`src/rtl/tdc_seq_pkg.sv`:
```
// Shared constants and state type for the TDC encoder sequencer.
package tdc_seq_pkg;

  localparam int RAW_W  = 63;
  localparam int CNT_W  = 3;
  localparam int CODE_W = 10;
  localparam int DROP_W = 8;

  localparam int TOA_IDX = 0;
  localparam int TOT_IDX = 1;
  localparam int CAL_IDX = 2;

  typedef enum logic [2:0] {
    IDLE,
    ENC_TOA,
    ENC_TOT,
    ENC_CAL,
    OUT
  } seq_state_e;

endpackage

```
`src/rtl/tdc_raw_latch.sv`:
```
// Holds the three latched raw/counter sets of a hit and muxes the selected set
// onto the shared encoder inputs; no selection drives zeros.
module tdc_raw_latch
  import tdc_seq_pkg::*;
(
  input  logic             clk,
  input  logic             rst_n,
  input  logic             load_i,
  input  logic [2:0]       sel_i,
  input  logic [RAW_W-1:0] toa_raw_i,
  input  logic [RAW_W-1:0] tot_raw_i,
  input  logic [RAW_W-1:0] cal_raw_i,
  input  logic [CNT_W-1:0] toa_cnta_i,
  input  logic [CNT_W-1:0] toa_cntb_i,
  input  logic [CNT_W-1:0] tot_cnta_i,
  input  logic [CNT_W-1:0] tot_cntb_i,
  input  logic [CNT_W-1:0] cal_cnta_i,
  input  logic [CNT_W-1:0] cal_cntb_i,
  output logic [RAW_W-1:0] enc_a_o,
  output logic [CNT_W-1:0] enc_cnta_o,
  output logic [CNT_W-1:0] enc_cntb_o
);

  logic [RAW_W-1:0] raw_q  [3];
  logic [CNT_W-1:0] cnta_q [3];
  logic [CNT_W-1:0] cntb_q [3];

  always_ff @(posedge clk or negedge rst_n) begin
    if (!rst_n) begin
      for (int i = 0; i < 3; i++) begin
        raw_q[i]  <= '0;
        cnta_q[i] <= '0;
        cntb_q[i] <= '0;
      end
    end else if (load_i) begin
      raw_q[TOA_IDX]  <= toa_raw_i;
      raw_q[TOT_IDX]  <= tot_raw_i;
      raw_q[CAL_IDX]  <= cal_raw_i;
      cnta_q[TOA_IDX] <= toa_cnta_i;
      cnta_q[TOT_IDX] <= tot_cnta_i;
      cnta_q[CAL_IDX] <= cal_cnta_i;
      cntb_q[TOA_IDX] <= toa_cntb_i;
      cntb_q[TOT_IDX] <= tot_cntb_i;
      cntb_q[CAL_IDX] <= cal_cntb_i;
    end
  end

  // sel_i is one-hot or zero, so OR-ing the gated sets is a plain mux
  always_comb begin
    enc_a_o    = '0;
    enc_cnta_o = '0;
    enc_cntb_o = '0;
    for (int i = 0; i < 3; i++) begin
      if (sel_i[i]) begin
        enc_a_o    = enc_a_o    | raw_q[i];
        enc_cnta_o = enc_cnta_o | cnta_q[i];
        enc_cntb_o = enc_cntb_o | cntb_q[i];
      end
    end
  end

endmodule

```
`src/rtl/tdc_enc_sequencer.sv`:
```
// Shares one TDC phase encoder across the TOA/TOT/CAL captures of a hit.
// States: IDLE wait hit | ENC_x drive set x, capture code | OUT hold result. Macro TDC_SEQ_SETTLE_EN: 2 cycles per ENC_x.
module tdc_enc_sequencer
  import tdc_seq_pkg::*;
(
  input  logic              clk,
  input  logic              rst_n,
  input  logic              hit,
  input  logic [RAW_W-1:0]  toa_raw,
  input  logic [RAW_W-1:0]  tot_raw,
  input  logic [RAW_W-1:0]  cal_raw,
  input  logic [CNT_W-1:0]  toa_cntA,
  input  logic [CNT_W-1:0]  toa_cntB,
  input  logic [CNT_W-1:0]  tot_cntA,
  input  logic [CNT_W-1:0]  tot_cntB,
  input  logic [CNT_W-1:0]  cal_cntA,
  input  logic [CNT_W-1:0]  cal_cntB,
  input  logic              cal_en,
  output logic [RAW_W-1:0]  enc_A,
  output logic [CNT_W-1:0]  enc_cntA,
  output logic [CNT_W-1:0]  enc_cntB,
  input  logic [CODE_W-1:0] enc_code,
  input  logic              enc_err,
  output logic              out_valid,
  input  logic              out_ready,
  output logic [CODE_W-1:0] out_toa,
  output logic [CODE_W-1:0] out_tot,
  output logic [CODE_W-1:0] out_cal,
  output logic [2:0]        out_err,
  output logic              busy,
  output logic [DROP_W-1:0] drop_cnt
);

  seq_state_e        state_q, state_d;
  logic              cal_en_q;
  logic              accept;
  logic              step;
  logic [2:0]        sel;
  logic [CODE_W-1:0] out_toa_q, out_tot_q, out_cal_q;
  logic [2:0]        out_err_q;
  logic [DROP_W-1:0] drop_q;
`ifdef TDC_SEQ_SETTLE_EN
  logic              phase_q, phase_d;
`endif

  assign accept        = (state_q == IDLE) && hit;
  assign sel[TOA_IDX]  = (state_q == ENC_TOA);
  assign sel[TOT_IDX]  = (state_q == ENC_TOT);
  assign sel[CAL_IDX]  = (state_q == ENC_CAL);

  always_comb begin
    state_d = state_q;
    step    = 1'b0;
`ifdef TDC_SEQ_SETTLE_EN
    phase_d = 1'b0;
`endif
    case (state_q)
      IDLE: if (hit) state_d = ENC_TOA;
      ENC_TOA, ENC_TOT, ENC_CAL: begin
`ifdef TDC_SEQ_SETTLE_EN
        // phase 0 lets the encoder settle, phase 1 captures and advances
        phase_d = ~phase_q;
        step    = phase_q;
`else
        step    = 1'b1;
`endif
        if (step) begin
          case (state_q)
            ENC_TOA: state_d = ENC_TOT;
            ENC_TOT: state_d = cal_en_q ? ENC_CAL : OUT;
            default: state_d = OUT;
          endcase
        end
      end
      OUT:     if (out_ready) state_d = IDLE;
      default: state_d = IDLE;
    endcase
  end

  always_ff @(posedge clk or negedge rst_n) begin
    if (!rst_n) begin
      state_q   <= IDLE;
      cal_en_q  <= 1'b0;
      out_toa_q <= '0;
      out_tot_q <= '0;
      out_cal_q <= '0;
      out_err_q <= '0;
      drop_q    <= '0;
`ifdef TDC_SEQ_SETTLE_EN
      phase_q   <= 1'b0;
`endif
    end else begin
      state_q <= state_d;
`ifdef TDC_SEQ_SETTLE_EN
      phase_q <= phase_d;
`endif
      if (accept) begin
        cal_en_q  <= cal_en;
        out_toa_q <= '0;
        out_tot_q <= '0;
        out_cal_q <= '0;
        out_err_q <= '0;
      end else if (step) begin
        if (sel[TOA_IDX]) begin
          out_toa_q          <= enc_code;
          out_err_q[TOA_IDX] <= enc_err;
        end
        if (sel[TOT_IDX]) begin
          out_tot_q          <= enc_code;
          out_err_q[TOT_IDX] <= enc_err;
        end
        if (sel[CAL_IDX]) begin
          out_cal_q          <= enc_code;
          out_err_q[CAL_IDX] <= enc_err;
        end
      end
      if (hit && (state_q != IDLE) && (drop_q != '1)) drop_q <= drop_q + 1'b1;
    end
  end

  tdc_raw_latch u_latch (
    .clk        (clk),
    .rst_n      (rst_n),
    .load_i     (accept),
    .sel_i      (sel),
    .toa_raw_i  (toa_raw),
    .tot_raw_i  (tot_raw),
    .cal_raw_i  (cal_raw),
    .toa_cnta_i (toa_cntA),
    .toa_cntb_i (toa_cntB),
    .tot_cnta_i (tot_cntA),
    .tot_cntb_i (tot_cntB),
    .cal_cnta_i (cal_cntA),
    .cal_cntb_i (cal_cntB),
    .enc_a_o    (enc_A),
    .enc_cnta_o (enc_cntA),
    .enc_cntb_o (enc_cntB)
  );

  assign busy      = (state_q != IDLE);
  assign out_valid = (state_q == OUT);
  assign out_toa   = out_toa_q;
  assign out_tot   = out_tot_q;
  assign out_cal   = out_cal_q;
  assign out_err   = out_err_q;
  assign drop_cnt  = drop_q;

endmodule

```
`config.mk`:
```
export PLATFORM = ihp-sg13g2
export DESIGN_NAME = tdc_enc_sequencer
export DESIGN_NICKNAME = d
export VERILOG_FILES = /design/src/rtl/tdc_seq_pkg.sv /design/src/rtl/tdc_raw_latch.sv /design/src/rtl/tdc_enc_sequencer.sv
export SDC_FILE = /design/constraint.sdc
export NUM_CORES = 1
export LEC_CHECK = 0
export BUFFER_PORTS_ARGS = -buffer_cell sg13g2_buf_2
export CAP_MARGIN = 20
export CORE_ASPECT_RATIO = 0.9
export CORE_UTILIZATION = 48
export DETAILED_ROUTE_END_ITERATION = 12
export PLACE_DENSITY = 0.85
export SYNTH_ARGS = -nofsm -noshare
export SYNTH_HDL_FRONTEND = slang
export SYNTH_SLANG_ARGS = --single-unit
```
`constraint.sdc`:
```
create_clock -name clk -period 1.35 [get_ports clk]
set_clock_uncertainty 0.2 [all_clocks]
set_input_delay 0.135 -clock clk [delete_from_list [all_inputs] [get_ports clk]]
set_output_delay 0.135 -clock clk [all_outputs]
set_load 0.01 [all_outputs]
```
After elaboration in Yosys (flattened, before gate mapping)
Index checks and enable logic that the tools add are counted.
- register bits: 252
- word-level logic and storage cells: 75
- bits of input ports: 223
- $add $sub $neg: 1
- multiplexer cells: 29
- equal/unequal tests: 7
- bitwise operators: 6
- reduce and logical (&&, ||, !) cells: 14
- operators with widths (cell ; count):
    $mux 63 ; 3
    $or 63x63->63 ; 2
    $mux 10 ; 9
    $mux 3 ; 11
    $or 3x3->3 ; 4
    $pmux 3 s3 ; 1
    $add 8x1->8 const B ; 1
    $ne 8x8->1 const B ; 1
    $reduce_and 2->1 ; 4
    $reduce_bool 2->1 ; 4
    $eq 3x2->1 const B ; 2
    $pmux 3 s2 ; 1
    $mux 1 ; 4
    $eq 3x1->1 const B ; 1
    $eq 3x3->1 const B ; 1
    $logic_and 1x1->1 ; 3
    $logic_not 3->1 ; 1
    $reduce_bool 3->1 ; 1
    $reduce_or 3->1 ; 1
    $ne 2x1->1 const B ; 1
    $ne 2x2->1 const B ; 1

Longest topological paths before layout
Gate-level depths: netlist of the first run.
- depth in word-level cells: 6
- depth in mapped cells: 8
- depth with buffers taken out: 3

By module
A second synthesis of the first run with hierarchy kept.
- cells, all modules: 883
- area total of the unflattened synthesis: 20685.2 µm²
- by module, submodules not included (module ; times used ; area an instance (µm²) ; cells an instance ; seq. area each (µm²)):
    tdc_raw_latch ; 1 ; 16853.2 ; 668 ; 10140.7
    tdc_enc_sequencer ; 1 ; 3832.0 ; 215 ; 2204.5

Worst setup path after synthesis of the first run
OpenSTA, ideal clock, no wires.
- kind: register to register
- start: register state_q[1]
- end: register u_latch.raw_q[126] (netlist name)
- stages on the path, launching flop included: 9
- slack: 0.047 ns
- arrival time: 0.982 ns
- required time: 1.028 ns
- setup time: 0.122 ns
- clock period less this slack: 1.303 ns
- path through: dfrbpq_1 -> buf_8 -> or3_1 -> buf_4 -> nor2_2 -> buf_8 -> buf_16 -> buf_16 -> mux2_1
- cells in the longest elaborated chain, start to end: 2
- ends and longest elaborated chain (item ; line ; source):
    from (decl) ; tdc_enc_sequencer.sv:34 ; seq_state_e state_q, state_d;
    from (signal assigned) ; tdc_enc_sequencer.sv:93 ; state_q <= state_d;
    $logic_not 3->1 ; tdc_enc_sequencer.sv:46 ; assign accept = (state_q == IDLE) && hit;
    $logic_and 1x1->1 ; tdc_enc_sequencer.sv:46 ;
    to (signal, indexed assignment) ; tdc_raw_latch.sv:36 ; raw_q[TOA_IDX] <= toa_raw_i;
    to (signal, indexed assignment) ; tdc_raw_latch.sv:37 ; raw_q[TOT_IDX] <= tot_raw_i;
    to (signal, indexed assignment) ; tdc_raw_latch.sv:38 ; raw_q[CAL_IDX] <= cal_raw_i;
    to (decl) ; tdc_raw_latch.sv:24 ; logic [RAW_W-1:0] raw_q [3];
Every way passes these cells.
A chain may end at the register's enable or synchronous reset.

Worst setup path in the final report of the first run
- start: register state_q[0]
- end: output enc_cntB[0]
- cells in the longest elaborated chain, start to end: 6
- elaborated cells between the ends (all ways): 8
- ends and longest elaborated chain (item ; line ; source):
    $eq 3x1->1 ; tdc_enc_sequencer.sv:47 ; assign sel[TOA_IDX] = (state_q == ENC_TOA);
    $mux 3 ; tdc_raw_latch.sv:54 ; if (sel_i[i]) begin
    $or 3x3->3 ; tdc_raw_latch.sv:57 ; enc_cntb_o = enc_cntb_o | cntb_q[i];
    $mux 3 ; tdc_raw_latch.sv:54 ;
    $or 3x3->3 ; tdc_raw_latch.sv:57 ;
    $mux 3 (*) ; tdc_raw_latch.sv:54 ;
    to (decl) ; tdc_enc_sequencer.sv:21 ; output logic [CNT_W-1:0] enc_cntB,
Mark *: on every way between the ends. The rest lies on a longest branch, timed or not.

==> results of run 1 <==
through the flow:
step / power, mW / instance area, µm²
4_1_cts: 33.07 / 30900
2_1_floorplan: 22.79 / 21460
3_5_place_dp: 26.23 / 25350
5_1_grt: 35.38 / 31230
6_report: 34.20 / 31230
3_3_place_gp: 25.87 / 25350
final cells by class:
class | count | area share (%)
clock inverter | 1 | 0.03486
sequential | 252 | 39.54
timing repair buffer | 744 | 30.25
inverter | 8 | 0.1394
clock buffer | 41 | 5.328
multi-input combinational | 555 | 24.71
repair_timing:
| action | CTS | global route |
|---|---|---|
| hold endpoints to repair | 248 | 0 |
| setup endpoints to repair | 84 | 104 |
| resized for setup | 44 | 54 |
| setup buffers | 2 | 2 |
| hold buffers | 222 | 0 |
| pin swaps | 16 | 26 |
per-layer routing:
metal / vias to the layer above / track usage (%)
Metal4: 2 / 1.877
Metal2: 5113 / 34.66
Metal3: 588 / 17.97
Metal1: 4867 / -
Metal5: - / 0
worst max-delay path, stage by stage (launching register included):
cell,delay (ps)
dfrbpq_2,210
buf_8,110
buf_8,90
buf_8,80
mux2_1,160
a22oi_1,110
nor2_2,80
buf_2,90
power breakdown:
group	internal [mW]	switching, mW
registers	15.0	1.50
logic	6.69	4.90
clock network	3.94	2.19
cells by family after synthesis:
family | Yosys count | share of synthesized area, %
multiplexers | 281 | 23.77
AND/OR/NAND/NOR | 137 | 5.252
AO/OA/AOI/OAI | 136 | 6.382
buffers and inverters | 86 | 6.986
flip-flops | 252 | 57.55
XOR/XNOR | 1 | 0.06766
sequential cells by signal (all words and copies together), names as in the netlist, 3 cells and up:
name / flops
drop_cnt: 8
out_cal: 10
out_err: 3
out_toa: 10
out_tot: 10
state_q: 3
u_latch.cnta_q: 9
u_latch.cntb_q: 9
u_latch.raw_q: 189
cells in the final DEF (no fill, tap or decap), types with 26 or more instances in the layout:
master	instances
buf_16	38
a22oi_1	69
dfrbpq_1	250
buf_1	68
dlygate4sd3_1	222
buf_2	371
nand3_1	36
a21oi_1	37
o21ai_1	26
mux2_1	280
buf_8	72
nor2_1	48
path summary, 6_finish.rpt:
path	endpoint	slack [ps]
worst min-delay path	out_cal[4]$_DFFE_PN0P_	100
min in group asynchronous	u_latch.raw_q[41]$_DFFE_PN0P_	300
worst max-delay path	enc_cntB[0]	-210
max in group asynchronous	u_latch.raw_q[110]$_DFFE_PN0P_	220
worst min register to register	out_cal[4]$_DFFE_PN0P_	100
worst max register to register	out_toa[9]$_DFFE_PN0P_	50
==> qor.yml, run 1 <==
floorplanning:
  initial_core_util_pct: 49.12
  core_area_um2: 43680
  die_y_um: 235.6
  die_area_um2: 60740
  boundaryPins: 335
  die_w_um: 257.9
  tap_cells: 0
  rows: 52
timing:
  rsz0062_at_grt: "true"
  layout_setup_ws_ps: -211.0
  period_minus_slack_ps: 1561
  post-route-period-util_pct: 115.6
  fmax_ghz: 0.6406
  hold_slack_ps: 103.4
  slew_violations: 0
  tns_ps: -9451
  final_hold_viol_count: 0
  maxSlewHeadroom_pct: 90.24
  drv_fanout: 0
  tightest_slew_ps: 244.7
  setup_viol: 70
placed_design:
  dp_cells: 1334
  gp_congestion: 0.5779
  portBuffers: 334
  pre_cts_ws_ps: -20.57
  hpwl_mm: 38.20
min_path:
  hold_class: "flop to flop"
  whs_path_depth: 2
  min_from: "out_cal[4]$_DFFE_PN0P_"
status:
  violations: "setup timing"
  status: "finished with violations"
power_and_ir_drop:
  peakVddDrop_v: 0.01267
  power.density_nw_per_um2: 1095
  leakagePower_nw: 1162
detailed_routing:
  num_vias: 10570
  metal4_length_mm: 4.913
  dr.pass1.iters: 5
  topRoutingLayerUsed: "Metal5"
  wl_metal3_mm: 24.00
  routed_wl_mm: 62.73
  initialDrtViolationCount: 948
  drtAntennaViolNets: 0
  detail_route.wl_per_cell_um: 39.18
  via_per_inst: 6.602
  drc: 0
  wl_metal2_mm: 33.81
clock_tree:
  cts_max_level: 3
  clk-insertion-delay-late_ps: 290
  cts_root_buffer: "buf_8"
  cts_inserted_buffers: 41
  cts_tree: "done"
  clock_path_buffers: 3
  clkTransAtPathRegs_ps: 20
  cts.sinks: 252
synth:
  synthFlopType: "dfrbpq_1"
  synth_area_leaders: "dfrbpq_1 (58%), mux2_1 (24%), buf_16 (3.8%)"
  yosysTopAreaCell: "dfrbpq_1"
  synth-seq-cells: 252
  synthTopCellsByCount: "mux2_1 (281), dfrbpq_1 (252), nor2_1 (70), a22oi_1 (69)"
  ys_warn_count: 1
  netlist_instances: 893
  yosysMostFrequentCell: "mux2_1"
  synth_nets: 1116
  yosysSeqAreaShare_pct: 57.55
  syn_avg_cell_area_um2: 24.03
  syn_area_um2: 21460
  synth_top_area_share_pct: 57.55
  synth_cell_type_count: 27
cells_and_area:
  multi_input_area_um2: 7715
  drive_above_1_share_pct: 32.92
  nets: 1825
  area_delta_synth_final_pct: 45.55
  fill_cells: 1571
  utilization_pct: 71.49
  final_cell_count_no_fill: 1601
  diodes: 0
  seqCellArea_um2: 12350
global_routing:
  grt_pass1_vias: 10849
  overflow: 0
  antenna_found_initial: 0
  grt_max_degree: 9
  grt_pass1_wl_mm: 89.70
  grt_usage_pct: 13.15
setup_path:
  cp_max_fo: 8
  reg2regPathDepth: 6
  reg2reg_from: "state_q[1]$_DFFE_PN0P_"
  start_kind: "flop"
  worstSetupStartpoint: "state_q[0]$_DFFE_PN0P_"
  crit_required_ps: 1010
  critPathArrivalTime_ps: 1230
  critical_path_class: "flop to primary output"
  endpoint_kind: "primary output"
flow_run:
  cap_violations: 0
(Power assumes the default switching activity.)
==> run 2, diff against run 1 <==
--- a/config.mk
+++ b/config.mk
@@ -7,8 +7,10 @@
 export LEC_CHECK = 0
 export BUFFER_PORTS_ARGS = -buffer_cell sg13g2_buf_2
 export CAP_MARGIN = 20
+export CELL_PAD_IN_SITES_DETAIL_PLACEMENT = 0
+export CELL_PAD_IN_SITES_GLOBAL_PLACEMENT = 2
 export CORE_ASPECT_RATIO = 0.9
-export CORE_UTILIZATION = 48
+export CORE_UTILIZATION = 34
 export DETAILED_ROUTE_END_ITERATION = 12
 export PLACE_DENSITY = 0.85
 export SYNTH_ARGS = -nofsm -noshare
==> run 2 against run 1 <==
  * The run still ends with setup timing unresolved
  * Critical path type unchanged
  * Combinational power rose by 4%
  * Largest cell class unchanged
  * Via count fell by 10%
  * Power rose by 0.81%
  * Sequential cell count did not move
  * Worst setup slack got worse by 5.9 ps
  * Register-to-register slack barely moved
==> qor.yml, run 2 (synthesis gave the netlist of run 1 again) <==
setup_path:
  cp_max_fo: 7
  cpPeakStageDelay_ps: 240
  crit_top_cell: "buf_16"
  crit_path_top_delay_cell: "dfrbpq_2"
  reg2reg_to: "u_latch.raw_q[172]$_DFFE_PN0P_"
  cp_num_cells: 7
  cp_cell_sequence: "nor2b_2 -> buf_8 -> buf_16 -> buf_16 -> a22oi_1 -> nor2_2 -> buf_2"
  crit_buf_inv: 4
  r2r_slack_ps: 50
  crit_end: "enc_A[49]"
  worstSetupStartpoint: "state_q[0]$_DFFE_PN0P_"
  crit_family: "buffers and inverters"
  endpoint_kind: "primary output"
  reg2regPathDepth: 7
  critical_path_class: "flop to primary output"
  crit_required_ps: 1010
  critPathArrivalTime_ps: 1230
  start_kind: "flop"
  reg2reg_from: "state_q[1]$_DFFE_PN0P_"
cells_and_area:
  multi_input_area_um2: 7671
  final_cell_count_no_fill: 1617
  top_register: "u_latch.raw_q"
  final_cell_mix: "buf_2 (377), mux2_1 (281), dfrbpq_1 (250)"
  diodes: 0
  stdcell_area_um2: 32330
  area_delta_synth_final_pct: 50.68
  fill_cells: 3164
  drive_above_1_share_pct: 34.20
  largest_reg_flops: 189
  seqCellArea_um2: 12350
  final_common_cell: "buf_2"
  nets: 1841
clock_tree:
  cts_root_buffer: "buf_8"
  cts.sinks: 252
  cts_inserted_buffers: 41
  cts_tree: "done"
  clock_path_buffers: 3
  clk-insertion-delay-late_ps: 290
  clkTransAtPathRegs_ps: 20
  cts_max_level: 3
detailed_routing:
  routed_wl_mm: 55.09
  initialDrtViolationCount: 435
  drtAntennaViolNets: 0
  via_per_inst: 5.876
  detail_route.wl_per_cell_um: 34.07
  num_vias: 9501
  drc: 0
  dr.pass1.iters: 4
global_routing:
  grtUsagemetal4_pct: 0.04738
  grt_max_degree: 9
  grt_pass1_vias: 10700
  use_metal3_pct: 14.34
  top_usage_layer: "Metal2"
  overflow: 0
  antenna_found_initial: 0
  grt_pass1_wl_mm: 79.62
  metal2_usage_pct: 19.92
  grt_usage_pct: 8.445
status:
  status: "finished with violations"
  violations: "setup timing"
timing:
  post-route-period-util_pct: 116.1
  tns_ps: -11210
  tightest_slew_ps: 248.6
  maxSlewHeadroom_pct: 90.08
  hold_slack_ps: 96.33
  final_hold_viol_count: 0
  layout_setup_ws_ps: -217.0
  setup_viol: 69
  rsz0062_at_grt: "true"
  period_minus_slack_ps: 1567
  slew_violations: 0
  drv_fanout: 0
  fmax_ghz: 0.6382
floorplanning:
  die_y_um: 273.3
  die_area_um2: 81940
  boundaryPins: 335
  core_area_um2: 61980
  tap_cells: 0
  initial_core_util_pct: 34.61
  rows: 62
  die_w_um: 299.8
placed_design:
  placed_area_um2: 25590
  hpwl_mm: 41.29
  gp_congestion: 0.5425
  portBuffers: 334
  dp_cells: 1341
power_and_ir_drop:
  leakagePower_nw: 2222
  p_total_mw: 34.48
  power.density_nw_per_um2: 1066
  peakVddDrop_v: 0.02455
min_path:
  hold_class: "flop to flop"
flow_run:
  cap_violations: 0
==> run 2: changes by cell type in the layout (fill, tap and decap cells not counted), sizes merged <==
cell	delta
buf	+16
==> run 2: how the worst min path moves through the flow <==
stage                           start                      to  slack (ps)  cells after the start
3_5_place_dp   out_cal[4]$_DFFE_PN0P_  out_cal[4]$_DFFE_PN0P_         100                      2
3_3_place_gp   out_tot[3]$_DFFE_PN0P_  out_tot[3]$_DFFE_PN0P_          90                      2
2_1_floorplan                   rst_n    cal_en_q$_DFFE_PN0P_          30                      0
4_1_cts        out_cal[4]$_DFFE_PN0P_  out_cal[4]$_DFFE_PN0P_         100                      2
6_report       out_cal[4]$_DFFE_PN0P_  out_cal[4]$_DFFE_PN0P_         100                      2
5_1_grt        out_cal[6]$_DFFE_PN0P_  out_cal[6]$_DFFE_PN0P_         110                      2
==> run 2: area by class of cell <==
cell class | instances | share of cell area [%]
inverter | 8 | 0.1347
multi-input combinational | 555 | 23.73
clock buffer | 41 | 5.146
timing repair buffer | 760 | 32.76
sequential | 252 | 38.20
clock inverter | 1 | 0.03367
==> run 2: metal layers <==
layer,vias to the layer above,wire (µm)
Metal2,4502,28960
Metal4,0,767
Metal3,107,25370
Metal1,4892,-
Metal5,-,0
==> run 2: what timing repair did <==
action	CTS	global route
resized for setup	86	66
setup endpoints to repair	257	206
hold buffers	222	0
endpoints found under the hold margin	245	0
setup buffers	9	6
cloned	0	0
pin swaps	30	29
==> run 2: report_power, final <==
part	internal (mW)	switching (mW)	total (mW)
Clock	3.94	2.18	6.12
Sequential	15.0	1.32	16.3
Combinational	7.48	4.57	12.1
==> run 2: tightest hold or removal path, cell delays in order (launching register included) <==
cell	delay (ps)
dfrbpq_1	180
nand2_1	30
a21oi_1	50
==> run 2: stage by stage <==
step / util (%) / setup WS [ps]
after floorplan: - / 46.74
after global placement: 41.29 / -115.2
after detailed placement: 41.29 / -85.18
after CTS: 51.17 / -241.6
after global routing: 52.16 / -336.5
final: 52.16 / -217.0
==> run 3, diff against run 2 <==
--- a/config.mk
+++ b/config.mk
@@ -5,12 +5,13 @@
 export SDC_FILE = /design/constraint.sdc
 export NUM_CORES = 1
 export LEC_CHECK = 0
+export ABC_AREA = 1
 export BUFFER_PORTS_ARGS = -buffer_cell sg13g2_buf_2
 export CAP_MARGIN = 20
 export CELL_PAD_IN_SITES_DETAIL_PLACEMENT = 0
 export CELL_PAD_IN_SITES_GLOBAL_PLACEMENT = 2
 export CORE_ASPECT_RATIO = 0.9
-export CORE_UTILIZATION = 34
+export CORE_UTILIZATION = 33
 export DETAILED_ROUTE_END_ITERATION = 12
 export PLACE_DENSITY = 0.85
 export SYNTH_ARGS = -nofsm -noshare
==> run 3 against run 2 <==
  * The run still ends with setup timing unresolved
  * Die area is 1.4% lower
  * Sequential cell count stayed put
  * Final area is 2.9% higher
  * Clock power hardly changed
  * Hold slack worse by 61 ps
  * Highest routed layer unchanged
  * Register-to-register slack worse by 120 ps
  * Routed wire length is 0.30% higher
  * Power is 3.3% higher
  * Fmax is 1.2% lower
  * Worst setup slack worse by 19 ps
  * Largest power group unchanged
  * Critical path depth is 1 higher
  * Non-clock buffer count is 3 higher
==> qor.yml, run 3 <==
floorplanning:
  rows: 62
  boundaryPins: 335
  die_y_um: 271.4
  die_w_um: 297.7
  die_area_um2: 80810
  initial_core_util_pct: 33.37
  tap_cells: 0
  core_area_um2: 61420
detailed_routing:
  detail_route.wl_per_cell_um: 32.66
  drc: 0
  num_vias: 9346
  initialDrtViolationCount: 405
  drtAntennaViolNets: 0
  dr.pass1.iters: 4
  via_per_inst: 5.524
  routed_wl_mm: 55.25
power_and_ir_drop:
  peakVddDrop_v: 0.02783
  clkPwrFrac_pct: 17.2
  p_comb_share_pct: 36.0
  leakagePower_nw: 2171
  p_total_mw: 35.61
  power.density_nw_per_um2: 1071
  p_switching_mw: 8.416
  power_frac_seq_pct: 46.8
  swShare_pct: 23.63
  p_int_mw: 27.19
setup_path:
  reg2reg_from: "state_q[0]$_DFFE_PN0P_"
  crit_path_top_delay_cell: "dfrbpq_2"
  crit_family: "buffers and inverters"
  cpPeakStageDelay_ps: 190
  endpoint_kind: "primary output"
  start_kind: "flop"
  crit_required_ps: 1010
  cp_cell_sequence: "nor2b_2 -> inv_2 -> nor2_2 -> buf_8 -> buf_16 -> nand2_2 -> nand3_1 -> buf_2"
  critPathArrivalTime_ps: 1250
  crit_buf_inv: 4
  critical_path_class: "flop to primary output"
  cp_max_fo: 8
  worstSetupStartpoint: "state_q[1]$_DFFE_PN0P_"
clock_tree:
  cts_inserted_buffers: 41
  clock_path_buffers: 3
  cts_max_level: 3
  cts_root_buffer: "buf_8"
  cts_tree: "done"
  cts.sinks: 252
  clkTransAtPathRegs_ps: 20
  clk-insertion-delay-late_ps: 290
timing:
  maxSlewHeadroom_pct: 90.72
  post-route-period-util_pct: 117.5
  final_hold_viol_count: 0
  rsz0062_at_grt: "true"
  tightest_slew_ps: 232.6
  period_minus_slack_ps: 1586
  fmax_ghz: 0.6306
  drv_fanout: 0
  tns_ps: -17530
  setup_viol: 263
  layout_setup_ws_ps: -235.7
  slew_violations: 0
synth:
  synth_cell_type_count: 24
  yosysMostFrequentCell: "nand2_1"
  synthFlopType: "dfrbpq_1"
  synth_area_leaders: "dfrbpq_1 (60%), mux2_1 (18%), nand2_1 (9.6%)"
  yosysTopAreaCell: "dfrbpq_1"
  netlist_instances: 944
  synth-seq-cells: 252
  ys_warn_count: 1
  yosysSeqAreaShare_pct: 60.23
  synth_nets: 1167
  synth_top_area_share_pct: 60.23
  syn_avg_cell_area_um2: 21.71
  synthTopCellsByCount: "nand2_1 (272), dfrbpq_1 (252), mux2_1 (207), nand3_1 (77), o21ai_1 (37)"
  syn_area_um2: 20500
placed_design:
  gp_congestion: 0.6002
  placed_area_um2: 24550
  hpwl_mm: 39.51
  portBuffers: 334
global_routing:
  antenna_found_initial: 0
  grt_pass1_vias: 10228
  grt_pass1_wl_mm: 79.02
  overflow: 0
  grt_usage_pct: 8.546
  grt_max_degree: 9
cells_and_area:
  largest_reg_flops: 189
  diodes: 0
  nets: 1916
  final_cell_mix: "buf_2 (351), dfrbpq_1 (250), dlygate4sd3_1 (221)"
  stdcell_area_um2: 33250
  area_delta_synth_final_pct: 62.22
  drive_above_1_share_pct: 39.42
  final_common_cell: "buf_2"
  top_register: "u_latch.raw_q"
min_path:
  hold_class: "input port to asynchronous set/reset pin"
flow_run:
  cap_violations: 0
status:
  violations: "setup timing"
  status: "finished with violations"
-- run 3: per-layer routing --
metal   global-route usage (%)  wire, µm  vias to the layer above
Metal5                       0         0                        -
Metal1                       -         -                     4887
Metal4                 0.02139       530                        0
Metal3                   14.50     25450                       96
Metal2                   20.22     29270                     4363
-- run 3: final timing paths --
check,endpoint,slack (ps),depth (start not counted)
min,u_latch.raw_q[76]$_DFFE_PN0P_,40,2
max in group asynchronous,u_latch.raw_q[99]$_DFFE_PN0P_,380,5
max reg2reg,u_latch.cntb_q[5]$_DFFE_PN0P_,-70,10
max,enc_A[26],-240,8
min reg2reg,out_cal[9]$_DFFE_PN0P_,90,2
min in group clk,out_cal[9]$_DFFE_PN0P_,90,2
-- run 3: power groups by stage --
stage	Combinational (mW)	Clock (mW)	Sequential (mW)
6_report	12.8	6.12	16.7
5_1_grt	13.7	6.46	17.0
4_1_cts	10.9	6.19	16.5
3_5_place_dp	9.00	0	16.5
3_3_place_gp	8.91	0	16.5
2_1_floorplan	5.65	0	16.2
-- run 3: final cells by class --
class	instances	area (µm²)
clock buffers	41	1664
repair buffers	763	11600
multi-input cells	617	7493
fillers	3048	28170
clock inverters	1	10.89
flip-flops and latches	252	12350
inverters	18	134.3
-- run 3: through the flow --
stage	util (%)	setup slack, ps	std cells	hold WS [ps]
after floorplan	-	159.9	944	32.01
after global placement	39.93	-11.68	1382	78.50
after detailed placement	39.97	-152.5	1385	80.46
after CTS	50.99	-247.0	1661	20.45
after global routing	54.14	-349.3	1692	30.74
final	54.14	-235.7	1692	35.40
-- run 3: worst reg2reg max path: stages, from the launching register on --
cell and delay, ps:
dfrbpq_2 190, inv_2 40, buf_1 70, nand3_1 90, buf_1 90, nor2_2 100, buf_8 110, buf_16 90
buf_16 100, buf_16 80, mux2_1 150
-- run 3: kinds of logic (layout without fill, tap and decap cells) --
kind of cell,after synthesis,after routing,synth area share (%)
flops,252,252,60.23
mux,207,207,18.32
xor+xnor,4,4,0.2833
compound gates,39,39,1.726
buf+inv,75,823,5.594
simple gates,367,367,13.84
-- run 3: timing repair --
action,4_1_cts,5_1_grt
endpoints found under the setup margin,89,304
gates cloned,0,0
pin swaps,33,32
setup buffers,13,38
hold buffers,221,0
resized for setup,177,181
endpoints found under the hold margin,251,0
